$ cat config.mk
export PLATFORM = asap7
export DESIGN_NAME = manchester_tx
export DESIGN_NICKNAME = d
export VERILOG_FILES = /design/src/rtl/manchester_pkg.sv /design/src/rtl/man_bit_timer.sv /design/src/rtl/manchester_tx.sv
export SDC_FILE = /design/constraint.sdc
export NUM_CORES = 1
export LEC_CHECK = 0
export BUFFER_PORTS_ARGS = -buffer_cell BUFx2_ASAP7_75t_R
export CELL_PAD_IN_SITES_DETAIL_PLACEMENT = 2
export CELL_PAD_IN_SITES_GLOBAL_PLACEMENT = 2
export CORE_MARGIN = 3
export CORE_UTILIZATION = 35
export CORNER = TC
export CTS_BUF_LIST = BUFx16f_ASAP7_75t_R
export CTS_CLUSTER_SIZE = 12
export DETAILED_ROUTE_END_ITERATION = 10
export PLACE_DENSITY_LB_ADDON = 0.1
export SYNTH_ARGS = -nofsm -noshare
export SYNTH_HDL_FRONTEND = slang
export SYNTH_SLANG_ARGS = --single-unit
$ cat constraint.sdc
# times in ps, capacitances in fF
create_clock -name clk -period 260 [get_ports clk]
set_input_delay 13 -clock clk [delete_from_list [all_inputs] [get_ports clk]]
set_output_delay 13 -clock clk [all_outputs]
set_load 1 [all_outputs]
$ cat src/rtl/manchester_pkg.sv
// rtl/manchester_pkg.sv - state type, line levels and parity helper shared by manchester_tx
package manchester_pkg;

  typedef enum logic [2:0] {
    ST_IDLE = 3'd0,
    ST_PRE  = 3'd1,
    ST_DATA = 3'd2,
    ST_PAR  = 3'd3,
    ST_GAP  = 3'd4
  } state_e;

  // Line level when nothing is being sent
  localparam logic MAN_IDLE        = 1'b0;
  // IEEE 802.3 convention: a one is low-then-high, a zero is high-then-low
  localparam logic MAN_ONE_FIRST   = 1'b0;
  localparam logic MAN_ONE_SECOND  = 1'b1;
  localparam logic MAN_ZERO_FIRST  = 1'b1;
  localparam logic MAN_ZERO_SECOND = 1'b0;

  // Widest word the parity helper accepts; narrower words are zero-extended
  localparam int PARITY_MAX_W = 64;

  // Line level for one half of a bit cell
  function automatic logic half_level(input logic bit_val, input logic second_half);
    if (bit_val) begin
      return second_half ? MAN_ONE_SECOND : MAN_ONE_FIRST;
    end
    return second_half ? MAN_ZERO_SECOND : MAN_ZERO_FIRST;
  endfunction

  // Even parity bit: makes the total count of ones (word plus parity) even
  function automatic logic even_parity(input logic [PARITY_MAX_W-1:0] word);
    return ^word;
  endfunction

  function automatic int max3(input int a, input int b, input int c);
    int m;
    m = (a > b) ? a : b;
    return (m > c) ? m : c;
  endfunction

endpackage

$ cat src/rtl/man_bit_timer.sv
// rtl/man_bit_timer.sv - half-bit counter producing half-bit and bit-cell ticks
module man_bit_timer
  import manchester_pkg::*;
#(
  parameter int HALF_PRD = 8
) (
  input  logic clk,
  input  logic rst,
  input  logic restart,
  input  logic run,
  output logic half_tick,
  output logic bit_tick,
  output logic phase
);

  localparam int CW = ($clog2(HALF_PRD) < 1) ? 1 : $clog2(HALF_PRD);
  localparam logic [CW-1:0] CNT_LAST = CW'(HALF_PRD - 1);

  logic [CW-1:0] cnt_q, cnt_d;
  logic          phase_q, phase_d;

  // A tick marks the last cycle of a half-bit; restart wins so a fresh frame starts clean
  assign half_tick = run && !restart && (cnt_q == CNT_LAST);
  assign bit_tick  = half_tick && phase_q;
  assign phase     = phase_q;

  // Next counter and half-phase: wrap the counter and flip the phase at each half-bit end
  always_comb begin
    cnt_d   = cnt_q;
    phase_d = phase_q;
    if (restart) begin
      cnt_d   = '0;
      phase_d = 1'b0;
    end else if (run) begin
      if (cnt_q == CNT_LAST) begin
        cnt_d   = '0;
        phase_d = ~phase_q;
      end else begin
        cnt_d = cnt_q + 1'b1;
      end
    end
  end

  // Counter and phase registers
  always_ff @(posedge clk or posedge rst) begin
    if (rst) begin
      cnt_q   <= '0;
      phase_q <= 1'b0;
    end else begin
      cnt_q   <= cnt_d;
      phase_q <= phase_d;
    end
  end

endmodule

$ cat src/rtl/manchester_tx.sv
// rtl/manchester_tx.sv - framed Manchester line encoder; MANCHESTER_TX_PARITY_EN adds an even parity bit
module manchester_tx
  import manchester_pkg::*;
#(
  parameter int HALF_PRD = 8,
  parameter int DATA_W   = 8,
  parameter int PRE_BITS = 8,
  parameter int GAP_BITS = 2
) (
  input  logic              clk,
  input  logic              rst,
  input  logic [DATA_W-1:0] din,
  input  logic              din_vld,
  output logic              din_rdy,
  output logic              man,
  output logic              busy
);

  localparam int BW = $clog2(max3(PRE_BITS, DATA_W, GAP_BITS) + 1);
  localparam logic [BW-1:0] PRE_LAST  = BW'(PRE_BITS - 1);
  localparam logic [BW-1:0] DATA_LAST = BW'(DATA_W - 1);
  localparam logic [BW-1:0] GAP_LAST  = BW'(GAP_BITS - 1);

  state_e            state_q, state_d;
  logic [BW-1:0]     bit_cnt_q, bit_cnt_d;
  logic [DATA_W-1:0] shift_q, shift_d;
  logic              man_q, man_d;
  logic              busy_q, busy_d;
  logic              rdy_q, rdy_d;
`ifdef MANCHESTER_TX_PARITY_EN
  logic              par_q, par_d;
`endif

  logic accept;
  logic half_tick;
  logic bit_tick;
  logic phase_q;
  logic phase_d;

  assign accept  = din_vld && rdy_q;
  assign din_rdy = rdy_q;
  assign man     = man_q;
  assign busy    = busy_q;

  man_bit_timer #(
    .HALF_PRD (HALF_PRD)
  ) u_timer (
    .clk       (clk),
    .rst       (rst),
    .restart   (accept),
    .run       (busy_q),
    .half_tick (half_tick),
    .bit_tick  (bit_tick),
    .phase     (phase_q)
  );

  // Half-phase the timer will hold next cycle, so the line level is registered in step with it
  assign phase_d = accept ? 1'b0 : (phase_q ^ half_tick);

  // Frame sequencing: advance one bit per completed bit cell, move between sections on the last bit
  always_comb begin
    state_d   = state_q;
    bit_cnt_d = bit_cnt_q;
    shift_d   = shift_q;
    busy_d    = busy_q;
    rdy_d     = rdy_q;
`ifdef MANCHESTER_TX_PARITY_EN
    par_d     = par_q;
`endif
    case (state_q)
      ST_IDLE: begin
        rdy_d = 1'b1;
        if (accept) begin
          state_d   = ST_PRE;
          bit_cnt_d = '0;
          shift_d   = din;
          busy_d    = 1'b1;
          rdy_d     = 1'b0;
`ifdef MANCHESTER_TX_PARITY_EN
          par_d     = even_parity(PARITY_MAX_W'(din));
`endif
        end
      end
      ST_PRE: begin
        if (bit_tick) begin
          if (bit_cnt_q == PRE_LAST) begin
            state_d   = ST_DATA;
            bit_cnt_d = '0;
          end else begin
            bit_cnt_d = bit_cnt_q + 1'b1;
          end
        end
      end
      ST_DATA: begin
        if (bit_tick) begin
          shift_d = shift_q << 1;
          if (bit_cnt_q == DATA_LAST) begin
`ifdef MANCHESTER_TX_PARITY_EN
            state_d = ST_PAR;
`else
            state_d = ST_GAP;
`endif
            bit_cnt_d = '0;
          end else begin
            bit_cnt_d = bit_cnt_q + 1'b1;
          end
        end
      end
`ifdef MANCHESTER_TX_PARITY_EN
      ST_PAR: begin
        if (bit_tick) begin
          state_d   = ST_GAP;
          bit_cnt_d = '0;
        end
      end
`endif
      ST_GAP: begin
        if (bit_tick) begin
          if (bit_cnt_q == GAP_LAST) begin
            state_d   = ST_IDLE;
            bit_cnt_d = '0;
            busy_d    = 1'b0;
            rdy_d     = 1'b1;
          end else begin
            bit_cnt_d = bit_cnt_q + 1'b1;
          end
        end
      end
      default: begin
        state_d   = ST_IDLE;
        bit_cnt_d = '0;
        busy_d    = 1'b0;
        rdy_d     = 1'b0;
      end
    endcase
  end

  // Line level for the coming cycle, taken from where the frame will be after this edge
  always_comb begin
    man_d = MAN_IDLE;
    case (state_d)
      ST_PRE:  man_d = half_level(~bit_cnt_d[0], phase_d);
      ST_DATA: man_d = half_level(shift_d[DATA_W-1], phase_d);
`ifdef MANCHESTER_TX_PARITY_EN
      ST_PAR:  man_d = half_level(par_q, phase_d);
`endif
      default: man_d = MAN_IDLE;
    endcase
  end

  // State, data path and registered outputs; reset drops the line immediately
  always_ff @(posedge clk or posedge rst) begin
    if (rst) begin
      state_q   <= ST_IDLE;
      bit_cnt_q <= '0;
      shift_q   <= '0;
      man_q     <= MAN_IDLE;
      busy_q    <= 1'b0;
      rdy_q     <= 1'b0;
`ifdef MANCHESTER_TX_PARITY_EN
      par_q     <= 1'b0;
`endif
    end else begin
      state_q   <= state_d;
      bit_cnt_q <= bit_cnt_d;
      shift_q   <= shift_d;
      man_q     <= man_d;
      busy_q    <= busy_d;
      rdy_q     <= rdy_d;
`ifdef MANCHESTER_TX_PARITY_EN
      par_q     <= par_d;
`endif
    end
  end

endmodule

$ cat asap7_excerpts/config.mk
# Excerpt of asap7/config.mk
# A value set with ?= is a default, which the design's own settings replace.
export DONT_USE_CELLS          = *x1p*_ASAP7* *xp*_ASAP7*
export DONT_USE_CELLS          += SDF* ICG*
export IO_PLACER_H             ?= M4
export IO_PLACER_V             ?= M5
export MIN_ROUTING_LAYER       ?= M2
export MIN_CLK_ROUTING_LAYER   ?= M4
export MAX_ROUTING_LAYER       ?= M7
$ cat asap7_excerpts/tech.lef
# Excerpt of asap7/lef/asap7_tech_1x_201209.lef
LAYER M2
  TYPE ROUTING ;
  DIRECTION HORIZONTAL ;
  WIDTH 0.018 ;
  PITCH 0.045 0.036 ;
END M2
LAYER M3
  TYPE ROUTING ;
  DIRECTION VERTICAL ;
  PITCH 0.036 ;
  WIDTH 0.018 ;
END M3
LAYER M4
  TYPE ROUTING ;
  DIRECTION HORIZONTAL ;
  PITCH 0.048 ;
  WIDTH 0.024 ;
END M4
LAYER M5
  TYPE ROUTING ;
  DIRECTION VERTICAL ;
  PITCH 0.048 ;
  WIDTH 0.024 ;
END M5
LAYER M6
  TYPE ROUTING ;
  DIRECTION HORIZONTAL ;
  PITCH 0.064 ;
  WIDTH 0.032 ;
END M6
LAYER M7
  TYPE ROUTING ;
  DIRECTION VERTICAL ;
  PITCH 0.064 ;
  WIDTH 0.032 ;
  TYPE ROUTING ;
  DIRECTION VERTICAL ;
END M7
# Excerpt of asap7/lef/asap7sc7p5t_28_R_1x_220121a.lef
SITE asap7sc7p5t
  CLASS CORE ;
  SIZE 0.054 BY 0.270 ;
END asap7sc7p5t
$ cat asap7_excerpts/setRC.tcl
# Excerpt of asap7/setRC.tcl
# Resistance in kohm and capacitance in fF, per um of wire. Final timing uses extracted values instead.
set_layer_rc -layer M2 -resistance 4.62311E-02 -capacitance 1.84542E-01
set_layer_rc -layer M3 -resistance 3.63251E-02 -capacitance 1.53955E-01
set_layer_rc -layer M4 -resistance 2.03083E-02 -capacitance 1.89434E-01
set_layer_rc -layer M5 -resistance 1.93005E-02 -capacitance 1.71593E-01
set_layer_rc -layer M6 -resistance 1.18619E-02 -capacitance 1.76146E-01
set_layer_rc -layer M7 -resistance 1.25311E-02 -capacitance 1.47030E-01
set_wire_rc -signal -resistance 3.23151E-02 -capacitance 1.73323E-01
set_wire_rc -clock -resistance 5.13971E-02 -capacitance 1.44549E-01
$ cat asap7_excerpts/cells.lib
/* An excerpt, not the whole library; the values are those that the flow read. Cells: for some kinds
   of gate, the type with the most total area after synthesis of run 1. Some cells of the worst
   setup path after synthesis of run 1 are included. Delay tables are given for some arcs of that
   path, cut to the rows and columns near its slews and loads. Where several tables fit an arc's
   edges, the slowest sets its delay; tables that set no delay on this path are left out. Units and
   nominal conditions, the same in each file, are given once. Other cells, attributes and tables are
   omitted. */
/* asap7/lib/NLDM/asap7sc7p5t_AO_RVT_TT_nldm_211120.lib.gz */
library (asap7sc7p5t_AO_RVT_TT_nldm_211120) {
  delay_model : table_lookup;
  capacitive_load_unit (1,ff);
  leakage_power_unit : "1pW";
  time_unit : "1ps";
  voltage_unit : "1V";
  nom_temperature : 25;
  nom_voltage : 0.7;
  operating_conditions (PVT_0P7V_25C) {
    process : 1;
    temperature : 25;
    voltage : 0.7;
  }
  lu_table_template (delay_template_7x7_x1) {
    variable_1 : input_net_transition;
    variable_2 : total_output_net_capacitance;
  }
  cell (AO21x1_ASAP7_75t_R) {
    area : 0.08748;
    leakage_power () {
      value : 121.333;
    }
    pin (Y) {
      direction : output;
      function : "(A1 * A2) + (B)";
      max_capacitance : 46.08;
    }
    pin (A1) {
      direction : input;
      capacitance : 0.556025;
    }
    pin (A2) {
      direction : input;
      capacitance : 0.57002;
    }
    pin (B) {
      direction : input;
      capacitance : 0.570737;
    }
  }
  cell (AO21x2_ASAP7_75t_R) {
    area : 0.10206;
    pin (Y) {
      direction : output;
      function : "(A1 * A2) + (B)";
      max_capacitance : 92.16;
      timing () {
        related_pin : "B";
        timing_sense : positive_unate;
        timing_type : combinational;
        when : "(!A1 * A2)";
        cell_rise (delay_template_7x7_x1) {
          index_1 ("5, 10, 20");
          index_2 ("1.44, 2.88");
          values ( \
            "15.6328, 18.9114", \
            "17.4474, 20.7418", \
            "20.6927, 23.9607" \
          );
        }
      }
    }
    pin (A1) {
      direction : input;
      capacitance : 0.556339;
    }
    pin (A2) {
      direction : input;
      capacitance : 0.5718;
    }
    pin (B) {
      direction : input;
      capacitance : 0.572446;
    }
  }
}
/* asap7/lib/NLDM/asap7sc7p5t_INVBUF_RVT_TT_nldm_220122.lib.gz */
library (asap7sc7p5t_INVBUF_RVT_TT_nldm_211120) {
  lu_table_template (delay_template_7x7_x1) {
    variable_1 : input_net_transition;
    variable_2 : total_output_net_capacitance;
  }
  cell (BUFx6f_ASAP7_75t_R) {
    area : 0.1458;
    pin (Y) {
      direction : output;
      function : "A";
      max_capacitance : 184.32;
      timing () {
        related_pin : "A";
        timing_sense : positive_unate;
        timing_type : combinational;
        cell_rise (delay_template_7x7_x1) {
          index_1 ("20, 40, 80, 160");
          index_2 ("2.88, 5.76, 11.52, 23.04");
          values ( \
            "19.7255, 22.1322, 26.3731, 34.3126", \
            "24.7103, 27.1907, 31.4782, 39.4574", \
            "31.5073, 34.1041, 38.4662, 46.4557", \
            "40.4254, 43.3018, 47.886, 55.9021" \
          );
        }
      }
    }
    pin (A) {
      direction : input;
      capacitance : 1.20287;
    }
  }
  cell (INVx1_ASAP7_75t_R) {
    area : 0.04374;
    leakage_power () {
      value : 51.1588;
    }
    pin (Y) {
      direction : output;
      function : "!A";
      max_capacitance : 46.08;
    }
    pin (A) {
      direction : input;
      capacitance : 0.619928;
    }
  }
}
/* asap7/lib/NLDM/asap7sc7p5t_OA_RVT_TT_nldm_211120.lib.gz */
library (asap7sc7p5t_OA_RVT_TT_nldm_211120) {
  lu_table_template (delay_template_7x7_x1) {
    variable_1 : input_net_transition;
    variable_2 : total_output_net_capacitance;
  }
  cell (OA21x2_ASAP7_75t_R) {
    area : 0.10206;
    pin (Y) {
      direction : output;
      function : "(A1 * B) + (A2 * B)";
      max_capacitance : 92.16;
      timing () {
        related_pin : "B";
        timing_sense : positive_unate;
        timing_type : combinational;
        when : "(A1 * !A2)";
        cell_rise (delay_template_7x7_x1) {
          index_1 ("5, 10, 20");
          index_2 ("1.44, 2.88");
          values ( \
            "21.7928, 25.4705", \
            "22.9436, 26.6196", \
            "25.2324, 28.9025" \
          );
        }
      }
    }
    pin (A1) {
      direction : input;
      capacitance : 0.554684;
    }
    pin (A2) {
      direction : input;
      capacitance : 0.584891;
    }
    pin (B) {
      direction : input;
      capacitance : 0.572654;
    }
  }
}
/* asap7/lib/NLDM/asap7sc7p5t_SEQ_RVT_TT_nldm_220123.lib */
library (asap7sc7p5t_SEQ_RVT_TT_nldm_220123) {
  lu_table_template (delay_template_7x7) {
    variable_1 : input_net_transition;
    variable_2 : total_output_net_capacitance;
  }
  cell (DFFASRHQNx1_ASAP7_75t_R) {
    area : 0.37908;
    leakage_power () {
      value : 288.555;
    }
    pin (QN) {
      direction : output;
      function : "IQN";
      max_capacitance : 46.08;
      timing () {
        related_pin : "CLK";
        timing_sense : non_unate;
        timing_type : rising_edge;
        cell_fall (delay_template_7x7) {
          index_1 ("5, 10");
          index_2 ("1.44, 2.88, 5.76");
          values ( \
            "58.133, 67.2161, 80.6453", \
            "59.8579, 68.9454, 82.3745" \
          );
        }
      }
    }
    pin (CLK) {
      direction : input;
      capacitance : 0.462899;
    }
    pin (D) {
      direction : input;
      capacitance : 0.561679;
    }
    pin (RESETN) {
      direction : input;
      capacitance : 0.73979;
    }
    pin (SETN) {
      direction : input;
      capacitance : 1.07945;
    }
    ff (IQN,IQNN) {
      clear : "!SETN";
      clocked_on : "CLK";
      next_state : "!D";
      preset : "!RESETN";
    }
  }
}
/* asap7/lib/NLDM/asap7sc7p5t_SIMPLE_RVT_TT_nldm_211120.lib.gz */
library (asap7sc7p5t_SIMPLE_RVT_TT_nldm_211120) {
  lu_table_template (delay_template_7x7_x1) {
    variable_1 : input_net_transition;
    variable_2 : total_output_net_capacitance;
  }
  cell (AND3x1_ASAP7_75t_R) {
    area : 0.08748;
    pin (Y) {
      direction : output;
      function : "(A * B * C)";
      max_capacitance : 46.08;
      timing () {
        related_pin : "A";
        timing_sense : positive_unate;
        timing_type : combinational;
        cell_rise (delay_template_7x7_x1) {
          index_1 ("10, 20");
          index_2 ("0.72, 1.44");
          values ( \
            "23.199, 27.0287", \
            "26.0651, 29.7847" \
          );
        }
      }
    }
    pin (A) {
      direction : input;
      capacitance : 0.589755;
    }
    pin (B) {
      direction : input;
      capacitance : 0.553015;
    }
    pin (C) {
      direction : input;
      capacitance : 0.55229;
    }
  }
  cell (OR4x1_ASAP7_75t_R) {
    area : 0.10206;
    pin (Y) {
      direction : output;
      function : "(A) + (B) + (C) + (D)";
      max_capacitance : 46.08;
      timing () {
        related_pin : "A";
        timing_sense : positive_unate;
        timing_type : combinational;
        cell_fall (delay_template_7x7_x1) {
          index_1 ("20, 40, 80");
          index_2 ("2.88, 5.76, 11.52");
          values ( \
            "45.5377, 56.5837, 76.3293", \
            "51.1899, 62.2446, 81.9758", \
            "60.4767, 71.8602, 91.7959" \
          );
        }
      }
    }
    pin (A) {
      direction : input;
      capacitance : 0.596175;
    }
    pin (B) {
      direction : input;
      capacitance : 0.551855;
    }
    pin (C) {
      direction : input;
      capacitance : 0.547777;
    }
    pin (D) {
      direction : input;
      capacitance : 0.567232;
    }
  }
}
# Yosys cells after proc, flatten, opt, wreduce, memory -nomap -nowiden
# Index checks and enable logic that the tools add are counted.
# Widths: inputs -> output; s select.
# word_totals
reg_bits,22
elab_cells,86
# classes
eq_ne,13
n_mux,43
bitwise_logic,3
n_reduce_logical,15
addsub,2
# op_table
cell,count
$mux 3,10
$mux 1,20
$mux 4,5
$mux 8,2
$pmux 8 s2,1
$pmux 3 s4,1
$pmux 4 s3,1
$reduce_and 3->1,3
$ne 2x2->1 const B,4
$eq 3x1->1 const B,2
$eq 3x2->1 const B,2
$eq 3x3->1 const B,2
$pmux 1 s3,2
$reduce_bool 2->1,3
$add 4x1->4 const B,1
$eq 4x1->1 const B,1
$eq 4x3->1 const B,1
$logic_and 1x1->1,4
$reduce_and 4->1,1
$add 3x1->3 const B,1
$logic_not 3->1,1
$ne 2x1->1 const B,1
$not 1->1,2
$pmux 1 s2,1
4 further kinds,4

# Depth between registers and ports, before layout
# Gate-level depths: netlist of run 1.
# logic_depth
depth_word,11
ltp_mapped,8
mapped_depth_nobuf,7

# Modules after synthesis
# From an unflattened synthesis of run 1, not the netlist that was laid out.
# unflattened
cells_unflattened,149
area_unflattened_um2,20.295
# by_module_without_submodules
module,n_inst,area_per_inst_um2,seq_area_each_um2,cells_per_inst
manchester_tx,1,16.723,6.823,122
man_bit_timer,1,3.572,1.516,27

# Worst setup path before layout of run 1
# No wires, ideal clock.
# synth_path
path_kind,register -> register
start,"register busy_q, in the netlist busy"
end,"register man_q, in the netlist man"
path_slack_ps,-32.3
required_time_ps,241.2
synth_period_minus_slack_ps,292.3
n_path_buf,1
t_arrival_ps,273.5
path_stages_with_launch,8
path_cell_list,DFFASRHQNx1 OR4x1 AOI211x1 BUFx6f AND3x1 AO21x2 AO221x1 OA21x2
# synth_via
elab_cells_between_ends,27
cone_classes,eq/ne (2); mux (21); bitwise (1); reduce/logical (3)
# synth_rtl
element,line,rtl
start: declaration,manchester_tx.sv:28,"logic busy_q, busy_d;"
start signal: assignment,manchester_tx.sv:168,busy_q <= busy_d;
$logic_and 1x1->1 * (2 in series),man_bit_timer.sv:23,assign half_tick = run && !restart && (cnt_q == CNT_LAST);
$logic_and 1x1->1 *,man_bit_timer.sv:24,assign bit_tick = half_tick && phase_q;
$mux 3 (on tied branches),"manchester_tx.sv:118, manchester_tx.sv:85, manchester_tx.sv:95",
$pmux 3 s4 *,manchester_tx.sv:70,case (state_q)
net state_d[1],manchester_tx.sv:24,"state_e state_q, state_d;"
$eq 3x2->1 or $eq 3x1->1 (tied branches),manchester_tx.sv:141,case (state_d)
$pmux 1 s2 *,manchester_tx.sv:141,
net man_d,manchester_tx.sv:27,"logic man_q, man_d;"
end signal: assignment,manchester_tx.sv:167,man_q <= man_d;
end: declaration,manchester_tx.sv:27,
# The timed path passes the listed nets; every way through them passes the cells marked *. The select of a mux whose other input is x is not followed.
# A chain may end at the register's enable or synchronous reset.

# Final worst setup path of run 1
# layout_path
start,register u_timer.cnt_q[2]
end,"register man_q, in the netlist man"
# layout_via
elab_chain_len,9
elab_cells_between_ends,27
cone_classes,eq/ne (3); mux (21); bitwise (1); reduce/logical (2)
# layout_lines
element,line,rtl
start: declaration,man_bit_timer.sv:19,"logic [CW-1:0] cnt_q, cnt_d;"
start signal: assignment,man_bit_timer.sv:50,cnt_q <= cnt_d;
$eq 3x3->1,man_bit_timer.sv:23,
$logic_and 1x1->1,man_bit_timer.sv:23,
$logic_and 1x1->1,man_bit_timer.sv:24,
$mux 8,manchester_tx.sv:95,if (bit_tick) begin
$pmux 8 s2,manchester_tx.sv:70,
net shift_d[7],manchester_tx.sv:26,"logic [DATA_W-1:0] shift_q, shift_d;"
$mux 1,manchester_pkg.sv:25,if (bit_val) begin
$mux 1,manchester_tx.sv:141,
$mux 1,manchester_pkg.sv:28,return second_half ? MAN_ZERO_SECOND : MAN_ZERO_FIRST;
$pmux 1 s2,manchester_tx.sv:141,
net man_d,manchester_tx.sv:27,
# The timed path passes the listed nets, and every way through them passes these cells. The select of a mux whose other input is x is not followed.

# Cells and area after synthesis of run 1, for the excerpt's cell types
# synth_cell_usage
cell_type,count,total_area_um2
DFFASRHQNx1,22,8.340
AO21x1,10,0.875
INVx1,20,0.875
AND3x1,7,0.612
OA21x2,5,0.510
AO21x2,2,0.204
OR4x1,2,0.204
BUFx6f,1,0.146
other types (21),53,5.832
total,122,17.598

# Cell delays on the worst setup path before layout of run 1
# No wires, ideal clock.
# synth_launch
path_kind,register -> register
launch_clk_at_ps,0.0
# synth_path_arcs
cell_type,pins,edges,input_transition_ps,output_load_fF,cell_delay_ps
DFFASRHQNx1,CLK -> QN,rise -> fall,0.0,3.82,69.9
OR4x1,A -> Y,fall -> fall,44.1,3.21,53.4
AOI211x1,B -> Y,fall -> rise,31.2,3.06,33.3
BUFx6f,A -> Y,rise -> rise,51.6,6.00,29.4
AND3x1,A -> Y,rise -> rise,14.4,0.57,23.7
AO21x2,B -> Y,rise -> rise,11.7,1.48,18.1
AO221x1,B1 -> Y,rise -> rise,12.8,0.57,24.6
OA21x2,B -> Y,rise -> rise,12.4,0.56,21.3
# synth_path_end
t_arrival_ps,273.5
required_time_ps,241.2
path_slack_ps,-32.3

==> results.ini, run 1 <==
[floorplan]
io_pins = 14
die_height_um = 13.09
die_x_um = 13.09
core_area_um2 = 47.39
die_area_um2 = 171.3
core.rowCount = 25
start_util_pct = 37.14

[finish]
area_growth_syn_to_layout_pct = 38.77
diodes = 0
drive_gt1_share_pct = 36.41
nNetsFinal = 197
fin_area_um2 = 24.42
fillerInstances = 321

[detailed_routing]
via_count = 1353
ant_nets = 0
via_per_inst = 5.782
dr.first_iter.drc_count = 37
dr_wl_m3_um = 212
drt-m2-wl_um = 174
wl_m4_um = 22
dr.pass1.iters = 3
wl_per_cell_um = 1.868
drcViolationCount = 0
drt_wl_total_um = 437

[setup_path]
end_kind = register
r2r_end = man
cp_cell_sequence = OR4x1 > AOI211x1 > BUFx6f > AO32x1 > AOI21x1 > INVx1 > AO221x1 > OA21x2
crit_arrival_ps = 295
slowest_delay_ps = 61
reg2regPathDepth = 8
crit_start = u_timer.cnt_q[2]
timing.reg2reg.setup_slack_ps = -15
cp_max_fo = 7
crit_required_ps = 280
worst_path_max_delay_cell = DFFASRHQNx1
worstSetupEndpoint = man
timing.rr.start = u_timer.cnt_q[2]
critical_path_class = reg -> reg
start_kind = register

[pwr]
net-switching-power_mw = 0.1105
p_seq_share_pct = 34.1
pwr_density_cell_mw_per_mm2 = 15380
pwr-share-clk_pct = 31.1
power_mw = 0.3755
intPower_mw = 0.2650
leakage_nw = 21.00
switching_share_pct = 29.42
vdd_drop_max_v = 0.003330
p_comb_share_pct = 34.9

[outcome]
status = complete, but fails checks
violations = setup timing

[placed_design]
hpwlAfterDp_um = 341.4
place_area_um2 = 22.77
preCtsSetupSlack_ps = -15.38
numPortBuffers = 13
place_congestion = 0.4890

[clock_network]
cts_tree = built
clockBufferDepth = 2
cts.sinks = 22
clk_latency_ps = 37
cts_htree_levels = 1
clk_pin_slew_ps = 10
cts_buffers = 3
root_buffer = BUFx16f

[timing]
setup_viol = 2
fmaxAchievable_mhz = 3631
hold_viol = 0
fin_crit_sh_pct = 105.9
worst_pin_slew_ps = 185.6
fin_crit_ps = 275.4
skew_ps = 1.394
relSlewSlack_pct = 42.01
rsz0062_at_grt = yes
setup_ws_ps = -15.41
slew_violations = 0

[synth]
netlist_instances = 122
yosys.cell_types.count = 29
ys_ff_latch = 22
yosysSeqAreaShare_pct = 47.39
ys_warn_count = 1
syn_area_um2 = 17.60
syn_avg_cell_area_um2 = 0.1442

[global_route]
overflow = 0
grt_max_degree = 23
grt_pass1_vias = 1339
grt_pass1_wl_um = 678
grt_usage_pct = 3.173

[hold_path]
holdPathStages = 2
hp-class = in -> reg

[run]
drv_cap = 0

kinds of logic (layout without fill, tap and decap cells):
logic type,after synthesis,count (layout),synth area share (%)
buffers and inverters,25,66,7.374
and+or+nand+nor,35,35,18.56
DFF,22,22,47.39
AOI/OAI and AO/OA,35,35,22.78
xor gates and xnor gates,4,4,3.645
other,1,22,0.2486
cell usage after synthesis:
cell type    count  area [um2]
NOR2x1           6      0.5249
OAI21x1          1      0.1166
INVx2            1     0.05832
AOI211x1         2      0.3499
AO22x1           2      0.2624
AO221x1          2      0.2916
INVx1           20      0.8748
OR4x1            2      0.2041
BUFx6f           1      0.1458
AND2x2           4      0.3499
AO21x2           2      0.2041
XOR2x2           3      0.4811
TIEHIx1          1     0.04374
OR2x2            1     0.08748
AOI21x1          1      0.1166
OA211x2          3      0.3499
AO211x2          1      0.2333
OA21x2           5      0.5103
BUFx2            3      0.2187
NOR3x1           1      0.1604
AO21x1          10      0.8748
DFFASRHQNx1     22       8.340
OR3x1            4      0.3499
XNOR2x2          1      0.1604
AND4x1           3      0.3062
AND5x1           2      0.2333
NAND2x1          5      0.4374
AO32x1           6      0.6998
AND3x1           7      0.6124
how the worst min path moves through the flow:
stage / startpoint / endpoint / slack, ps
2_1_floorplan: din[0] / shift_q[0] / 22
4_1_cts: din[1] / shift_q[1] / 3
3_5_place_dp: din[0] / shift_q[0] / 39
5_1_grt: din[1] / shift_q[1] / 5
6_report: din[1] / shift_q[1] / 5
3_3_place_gp: din[0] / shift_q[0] / 39
registers in the layout, indices dropped and copies added, names as in the netlist:
register / flops
u_timer.cnt_q: 3
din_rdy: 1
u_timer.phase: 1
bit_cnt_q: 4
shift_q: 8
busy: 1
state_q: 3
man: 1
cell usage in the layout (no fill, tap or decap), types with 4 or more instances in the layout:
cell and instances:
BUFx2 14, NOR2x1 5, TIEHIx1 22, OA21x2 5
AND3x1 7, DFFASRHQNx1 22, AO21x1 10, BUFx3 25
AO32x1 6, NAND2x1 5, OR3x1 4, INVx1 20
final cells by class:
cell class                      count  area [um2]  share of cell area, %
Inverter                           21      0.9331                  3.821
Tie cell                           22      0.9623                  3.940
Tap cell                           50       1.458                  5.970
Clock buffer                        3      0.9623                  3.940
Timing Repair Buffer               42       3.645                  14.93
Sequential cell                    22       8.340                  34.15
Multi-Input combinational cell     74       8.121                  33.25
critical path, delay by kind of cell, from the launching register on:
family                 cells  cell delay [ps]
AOI/OAI and AO/OA          5              109
DFF                        1               61
and+or+nand+nor            1               49
buffers and inverters      2               38
power by group through the flow:
| stage | Combinational (mW) | Clock (mW) | Sequential, mW |
|---|---|---|---|
| after floorplan | 0.0836 | 0 | 0.129 |
| after global placement | 0.121 | 0 | 0.129 |
| after detailed placement | 0.124 | 0 | 0.130 |
| after CTS | 0.129 | 0.118 | 0.129 |
| after global routing | 0.139 | 0.121 | 0.130 |
| final | 0.131 | 0.117 | 0.128 |
timing repair:
item	in CTS	in global routing
hold endpoints to repair	1	0
pin swaps	4	4
hold buffers	1	0
gates resized for setup	1	4
setup buffers	2	3
setup endpoints to repair	5	10
routing by layer:
layer	share of wire [%]	global-route usage, %	up-vias
M1	-	-	529
M2	40	6.467	771
M3	49	6.248	38
M4	5.0	0.9896	15
M5	6.6	1.750	0
M6	0	0	0
M7	0	0	-
through the flow:
stage / hold slack, ps / util (%) / std cells / TNS (ps)
floorplan: 21.75 / - / 143 / -53.72
global route: 5.475 / 51.54 / 234 / -47.44
detailed placement: 39.00 / 48.06 / 226 / -29.86
global placement: 38.63 / 48.06 / 226 / -17.91
CTS: 3.389 / 50.74 / 232 / -23.25
finish: 5.032 / 51.54 / 234 / -21.92
Note: power is estimated with default switching activity, not from simulation.
==> run 2, diff against run 1 <==
--- a/config.mk
+++ b/config.mk
@@ -5,7 +5,7 @@
 export SDC_FILE = /design/constraint.sdc
 export NUM_CORES = 1
 export LEC_CHECK = 0
-export BUFFER_PORTS_ARGS = -buffer_cell BUFx2_ASAP7_75t_R
+export BUFFER_PORTS_ARGS = -buffer_cell BUFx4_ASAP7_75t_R
 export CELL_PAD_IN_SITES_DETAIL_PLACEMENT = 2
 export CELL_PAD_IN_SITES_GLOBAL_PLACEMENT = 2
 export CORE_MARGIN = 3
==> run 2 against run 1 <==
  * The flow still finishes with violations (setup timing)
  * Design area rose by 1.0%
  * Clock power hardly changed
  * Register-to-register slack about the same
  * Combinational power is essentially flat
  * Maximum frequency is 0.33% higher
  * Worst hold slack got worse by 0.38 ps
  * Largest power group unchanged
==> results.ini, run 2 (synthesis results as in run 1) <==
[setup_path]
worst_path_max_delay_cell = DFFASRHQNx1
cp_top_family = compound AO/OA/AOI/OAI gates
crit_buf_inv = 2
cp_max_fo = 7
start_kind = register
critical_path_class = reg -> reg
crit_arrival_ps = 295
cp_cell_sequence = OR4x1 > AOI211x1 > BUFx6f > OA211x2 > NOR3x1 > INVx1 > AO22x1 > OA21x2
crit_required_ps = 281
timing.reg2reg.setup_slack_ps = -15
slowest_delay_ps = 60
end_kind = register

[pwr]
p_seq_share_pct = 33.8
switching_share_pct = 29.77
pwr_density_cell_mw_per_mm2 = 15370
intPower_mw = 0.2663
pwr-share-clk_pct = 31.8
vdd_drop_max_v = 0.003263
leakage_nw = 21.30
p_comb_share_pct = 34.4
power_mw = 0.3792
net-switching-power_mw = 0.1129

[detailed_routing]
drt_wl_total_um = 434
ant_nets = 0
via_count = 1381
dr.pass1.iters = 2
via_per_inst = 5.902
wl_per_cell_um = 1.855
dr.first_iter.drc_count = 24
drcViolationCount = 0

[finish]
nNetsFinal = 196
fin_cells = 234
fin_area_um2 = 24.67
area_growth_syn_to_layout_pct = 40.18
final_cell_mix = BUFx3, DFFASRHQNx1, TIEHIx1
final_common_cell = BUFx3
finalCoreUtilization_pct = 52.06
max_flop_register = shift_q
drive_gt1_share_pct = 37.50
fillerInstances = 321
largest_register_ffs = 8
diodes = 0
reg.largest.list = shift_q x8, bit_cnt_q x4

[timing]
fin_setup_tns_ps = -23.87
slew_violations = 0
relSlewSlack_pct = 41.33
fin_crit_sh_pct = 105.6
fin_crit_ps = 274.5
setup_ws_ps = -14.51
skew_ps = 2.797
rsz0062_at_grt = yes
hold_viol = 0
worst_pin_slew_ps = 187.7
fmaxAchievable_mhz = 3643
setup_viol = 2
hold_ws_ps = 4.654

[clock_network]
clk_latency_ps = 38
cts_buffers = 3
clk_pin_slew_ps = 13
cts_tree = built
clockBufferDepth = 2
cts.sinks = 22
root_buffer = BUFx16f
cts_htree_levels = 1

[placed_design]
dp.cells = 227
numPortBuffers = 13
place_congestion = 0.4845
preCtsSetupSlack_ps = -15.94
hpwlAfterDp_um = 344.9
place_area_um2 = 23.24

[floorplan]
die_area_um2 = 171.3
start_util_pct = 37.14
core.rowCount = 25
io_pins = 14
die_x_um = 13.09
die_height_um = 13.09
core_area_um2 = 47.39

[outcome]
status = complete, but fails checks
violations = setup timing

[hold_path]
hp-class = in -> reg

[global_route]
grt_pass1_wl_um = 695
grt_pass1_vias = 1439
grt_max_degree = 23
grt_usage_pct = 3.245
overflow = 0

[run]
drv_cap = 0

-- run 2: cell count changes in the layout (fill, tap and decap cells not counted), sizes merged --
cell	change
INV	+1
BUF	-1
-- run 2: worst paths after layout --
kind | to | depth (start not counted) | start
min in group asynchronous | shift_q[7] | 2 | rst
setup / recovery | man | 8 | u_timer.cnt_q[0]
max in group asynchronous | shift_q[2] | 2 | rst
hold reg to reg | shift_q[3] | 2 | shift_q[3]
setup reg to reg | man | 8 | u_timer.cnt_q[0]
hold / removal | shift_q[0] | 2 | din[0]
-- run 2: layer usage --
layer,global-route usage [%],wire length [um]
M7,0,0
M6,0,0
M5,1.534,24
M4,1.060,23
M3,6.624,221
M2,6.522,164
-- run 2: cell type report --
class / count / area [um2] / share of cell area [%]
clock buffer: 3 / 0.9623 / 3.901
sequential: 22 / 8.340 / 33.81
tap: 50 / 1.458 / 5.910
multi-input combinational: 74 / 8.034 / 32.56
timing repair buffer: 41 / 3.893 / 15.78
clock inverter: 1 / 0.07290 / 0.2955
inverter: 21 / 0.9477 / 3.842
tie: 22 / 0.9623 / 3.901
-- run 2: power groups by stage --
stage | combinational, mW | clock [mW] | sequential (mW)
final | 0.131 | 0.120 | 0.128
after global placement | 0.127 | 0 | 0.129
after detailed placement | 0.130 | 0 | 0.130
after global routing | 0.139 | 0.125 | 0.130
after CTS | 0.135 | 0.122 | 0.128
after floorplan | 0.0836 | 0 | 0.129
-- run 2: what timing repair did --
item                                    in CTS  in global routing
setup buffers                                2                  2
gates cloned                                 0                  0
resized for setup                            1                  2
hold buffers                                 0                  0
pin swaps                                    4                  3
endpoints found under the setup margin       3                 11
==> run 3, diff against run 2 <==
--- a/config.mk
+++ b/config.mk
@@ -5,11 +5,12 @@
 export SDC_FILE = /design/constraint.sdc
 export NUM_CORES = 1
 export LEC_CHECK = 0
+export ABC_AREA = 1
 export BUFFER_PORTS_ARGS = -buffer_cell BUFx4_ASAP7_75t_R
 export CELL_PAD_IN_SITES_DETAIL_PLACEMENT = 2
 export CELL_PAD_IN_SITES_GLOBAL_PLACEMENT = 2
 export CORE_MARGIN = 3
-export CORE_UTILIZATION = 35
+export CORE_UTILIZATION = 36
 export CORNER = TC
 export CTS_BUF_LIST = BUFx16f_ASAP7_75t_R
 export CTS_CLUSTER_SIZE = 12
@@ -17,4 +18,6 @@
 export PLACE_DENSITY_LB_ADDON = 0.1
 export SYNTH_ARGS = -nofsm -noshare
 export SYNTH_HDL_FRONTEND = slang
+export SYNTH_HIERARCHICAL = 1
+export SYNTH_MINIMUM_KEEP_SIZE = 0
 export SYNTH_SLANG_ARGS = --single-unit
==> run 3 against run 2 <==
  * The flow still finishes with violations (setup timing)
  * Sequential share of layout area decreased by 6.6 points
  * Power grew 29%
  * Non-clock buffer count is 11 higher
  * Area after synthesis increased by 27%
  * Critical endpoint unchanged
  * Clock-buffer cell count unchanged
  * Clock power hardly changed
  * Synthesized cell count up 34%
  * Sequential power increased by 14%
==> results.ini, run 3 <==
[finish]
final_common_cell = BUFx3
fin_cells = 290
reg.largest.list = shift_q x8, bit_cnt_q x4
fin_area_um2 = 30.60
nNetsFinal = 246
max_flop_register = shift_q
final_cell_mix = BUFx3, DFFASRHQNx1, TIEHIx1
drive_gt1_share_pct = 41.45
largest_register_ffs = 8
area_growth_syn_to_layout_pct = 37.01
diodes = 0
finalCoreUtilization_pct = 51.70

[setup_path]
start_kind = register
crit_required_ps = 280
cp_max_fo = 5
critical_path_class = reg -> reg
end_kind = register
crit_arrival_ps = 302

[global_route]
overflow = 0
grt_usage_pct = 3.179
grt_max_degree = 19
grt_pass1_vias = 1647
grt_pass1_wl_um = 807

[clock_network]
cts_buffers = 3
root_buffer = BUFx16f
cts.sinks = 22
clockBufferDepth = 2
clk_pin_slew_ps = 12
cts_htree_levels = 1
cts_tree = built
clk_latency_ps = 37

[detailed_routing]
drt_wl_total_um = 504
dr.pass1.iters = 2
via_per_inst = 5.576
drcViolationCount = 0
drt-m2-wl_um = 197
dr_wl_m3_um = 267
dr.first_iter.drc_count = 38
wl_m4_um = 22
ant_nets = 0
wl_per_cell_um = 1.738
via_count = 1617

[synth]
yosys.cell_types.count = 30
ys_async_sr_fraction_pct = 100.0
syn_avg_cell_area_um2 = 0.1370
synth_comb_area_leader = simple AND/OR/NAND/NOR gates
ys_warn_count = 33
synthAdderAreaFrac_pct = 0
ys_ff_latch = 22
netlist_instances = 163
yosys.area_share.simple_pct = 28.39
synth.most_common_cell = INVx1
yosys.area.top_type_share_pct = 37.34
synthFlopType = DFFASRHQNx1
synth.area.top_cells = DFFASRHQNx1, OAI21x1, NOR2x1
synth-xor-area-share_pct = 1.436
synth_area_leader_cell = DFFASRHQNx1
yosysSeqAreaShare_pct = 37.34
syn_area_um2 = 22.34
synthTopCellsByCount = INVx1, DFFASRHQNx1, NOR2x1, OAI21x1, NAND2x1
synth_compound_area_share_pct = 21.41

[timing]
fin_crit_sh_pct = 108.4
slew_violations = 0
fmaxAchievable_mhz = 3549
skew_ps = 1.601
fin_setup_tns_ps = -188.0
hold_viol = 0
setup_ws_ps = -21.79
relSlewSlack_pct = 49.49
setup_viol = 15
worst_pin_slew_ps = 161.6
rsz0062_at_grt = yes
fin_crit_ps = 281.8

[floorplan]
die_x_um = 13.88
die_height_um = 13.88
die_area_um2 = 192.5
io_pins = 14
core.rowCount = 28
start_util_pct = 37.73
core_area_um2 = 59.19

[placed_design]
place_area_um2 = 28.12
dp.cells = 274
place_congestion = 0.5201
hpwlAfterDp_um = 409.5
numPortBuffers = 13

[outcome]
status = complete, but fails checks
violations = setup timing

[pwr]
power_mw = 0.4908
leakage_nw = 27.87
vdd_drop_max_v = 0.003783
pwr_density_cell_mw_per_mm2 = 16040

[hold_path]
hp-class = in -> reg

[run]
drv_cap = 0

==> run 3: cell count changes in the layout (fill, tap and decap cells not counted), moves of 8 or more <==
cell / change
NOR2x1: +9
AOI21x1: +8
AO21x1: -9
BUFx3: +8
NAND2x1: +8
OAI21x1: +14
==> run 3: worst paths after layout <==
| path | cells past startpoint | slack, ps | endpoint | start |
|---|---|---|---|---|
| setup / recovery | 11 | -22 | man | din_rdy |
| hold / removal | 3 | 4 | shift_q[5] | din[5] |
| setup reg to reg | 11 | -22 | man | din_rdy |
| hold reg to reg | 1 | 59 | shift_q[5] | shift_q[5] |
| max in group asynchronous | 3 | 191 | state_q[0] | rst |
| min in group asynchronous | 3 | 5 | u_timer/phase | rst |
==> run 3: where the power goes <==
| part | leakage (nW) | internal, mW | switching [mW] |
|---|---|---|---|
| clock | 1.61 | 0.0815 | 0.0410 |
| sequential | 3.35 | 0.125 | 0.0217 |
| combinational | 22.9 | 0.105 | 0.117 |
==> run 3: layout make-up <==
type / instances / area [um2]
flip-flops and latches: 22 / 8.340
clock buffers: 3 / 0.9623
tie cells: 22 / 0.9623
multi-input cells: 102 / 11.97
fillers: 397 / 28.59
inverters: 32 / 1.706
repair buffers: 52 / 4.957
well taps: 56 / 1.633
clock inverters: 1 / 0.07290
==> run 3: critical path: stages, from the launching register on <==
cell         delay, ps
DFFASRHQNx1         67
INVx3               15
NAND2x2             11
INVx2               11
NOR2x2              12
AND3x4              35
AND2x4              22
AND3x4              25
NAND2x1             11
OA21x2              26
OAI21x1             15
NAND2x2             11
==> run 3: metrics by stage <==
stage	setup WS, ps	hold WS [ps]
floorplan	-63.82	0.4546
global placement	-21.00	27.88
finish	-21.79	4.423
detailed placement	-28.13	27.90
CTS	-22.05	4.751
global route	-31.74	5.091
==> run 3: logic make-up after synthesis <==
logic type | after synthesis
simple gates | 60
compound gates | 40
buf+inv | 37
flops | 22
xor+xnor | 2
other cells | 2
==> run 3: timing repair <==
action / in CTS / in global routing
setup buffers: 3 / 8
hold buffers: 1 / 0
endpoints found under the setup margin: 13 / 16
gates resized for setup: 7 / 3
pin swaps: 3 / 2
endpoints found under the hold margin: 4 / 0
==> run 3: layer usage <==
layer / GRT usage [%] / vias up / part of all wire [%]
M7: 0 / - / 0
M6: 0 / 0 / 0
M5: 0.8254 / 0 / 3.0
M4: 1.056 / 19 / 4.4
M3: 6.713 / 39 / 53
M2: 6.708 / 919 / 39
M1: - / 640 / -
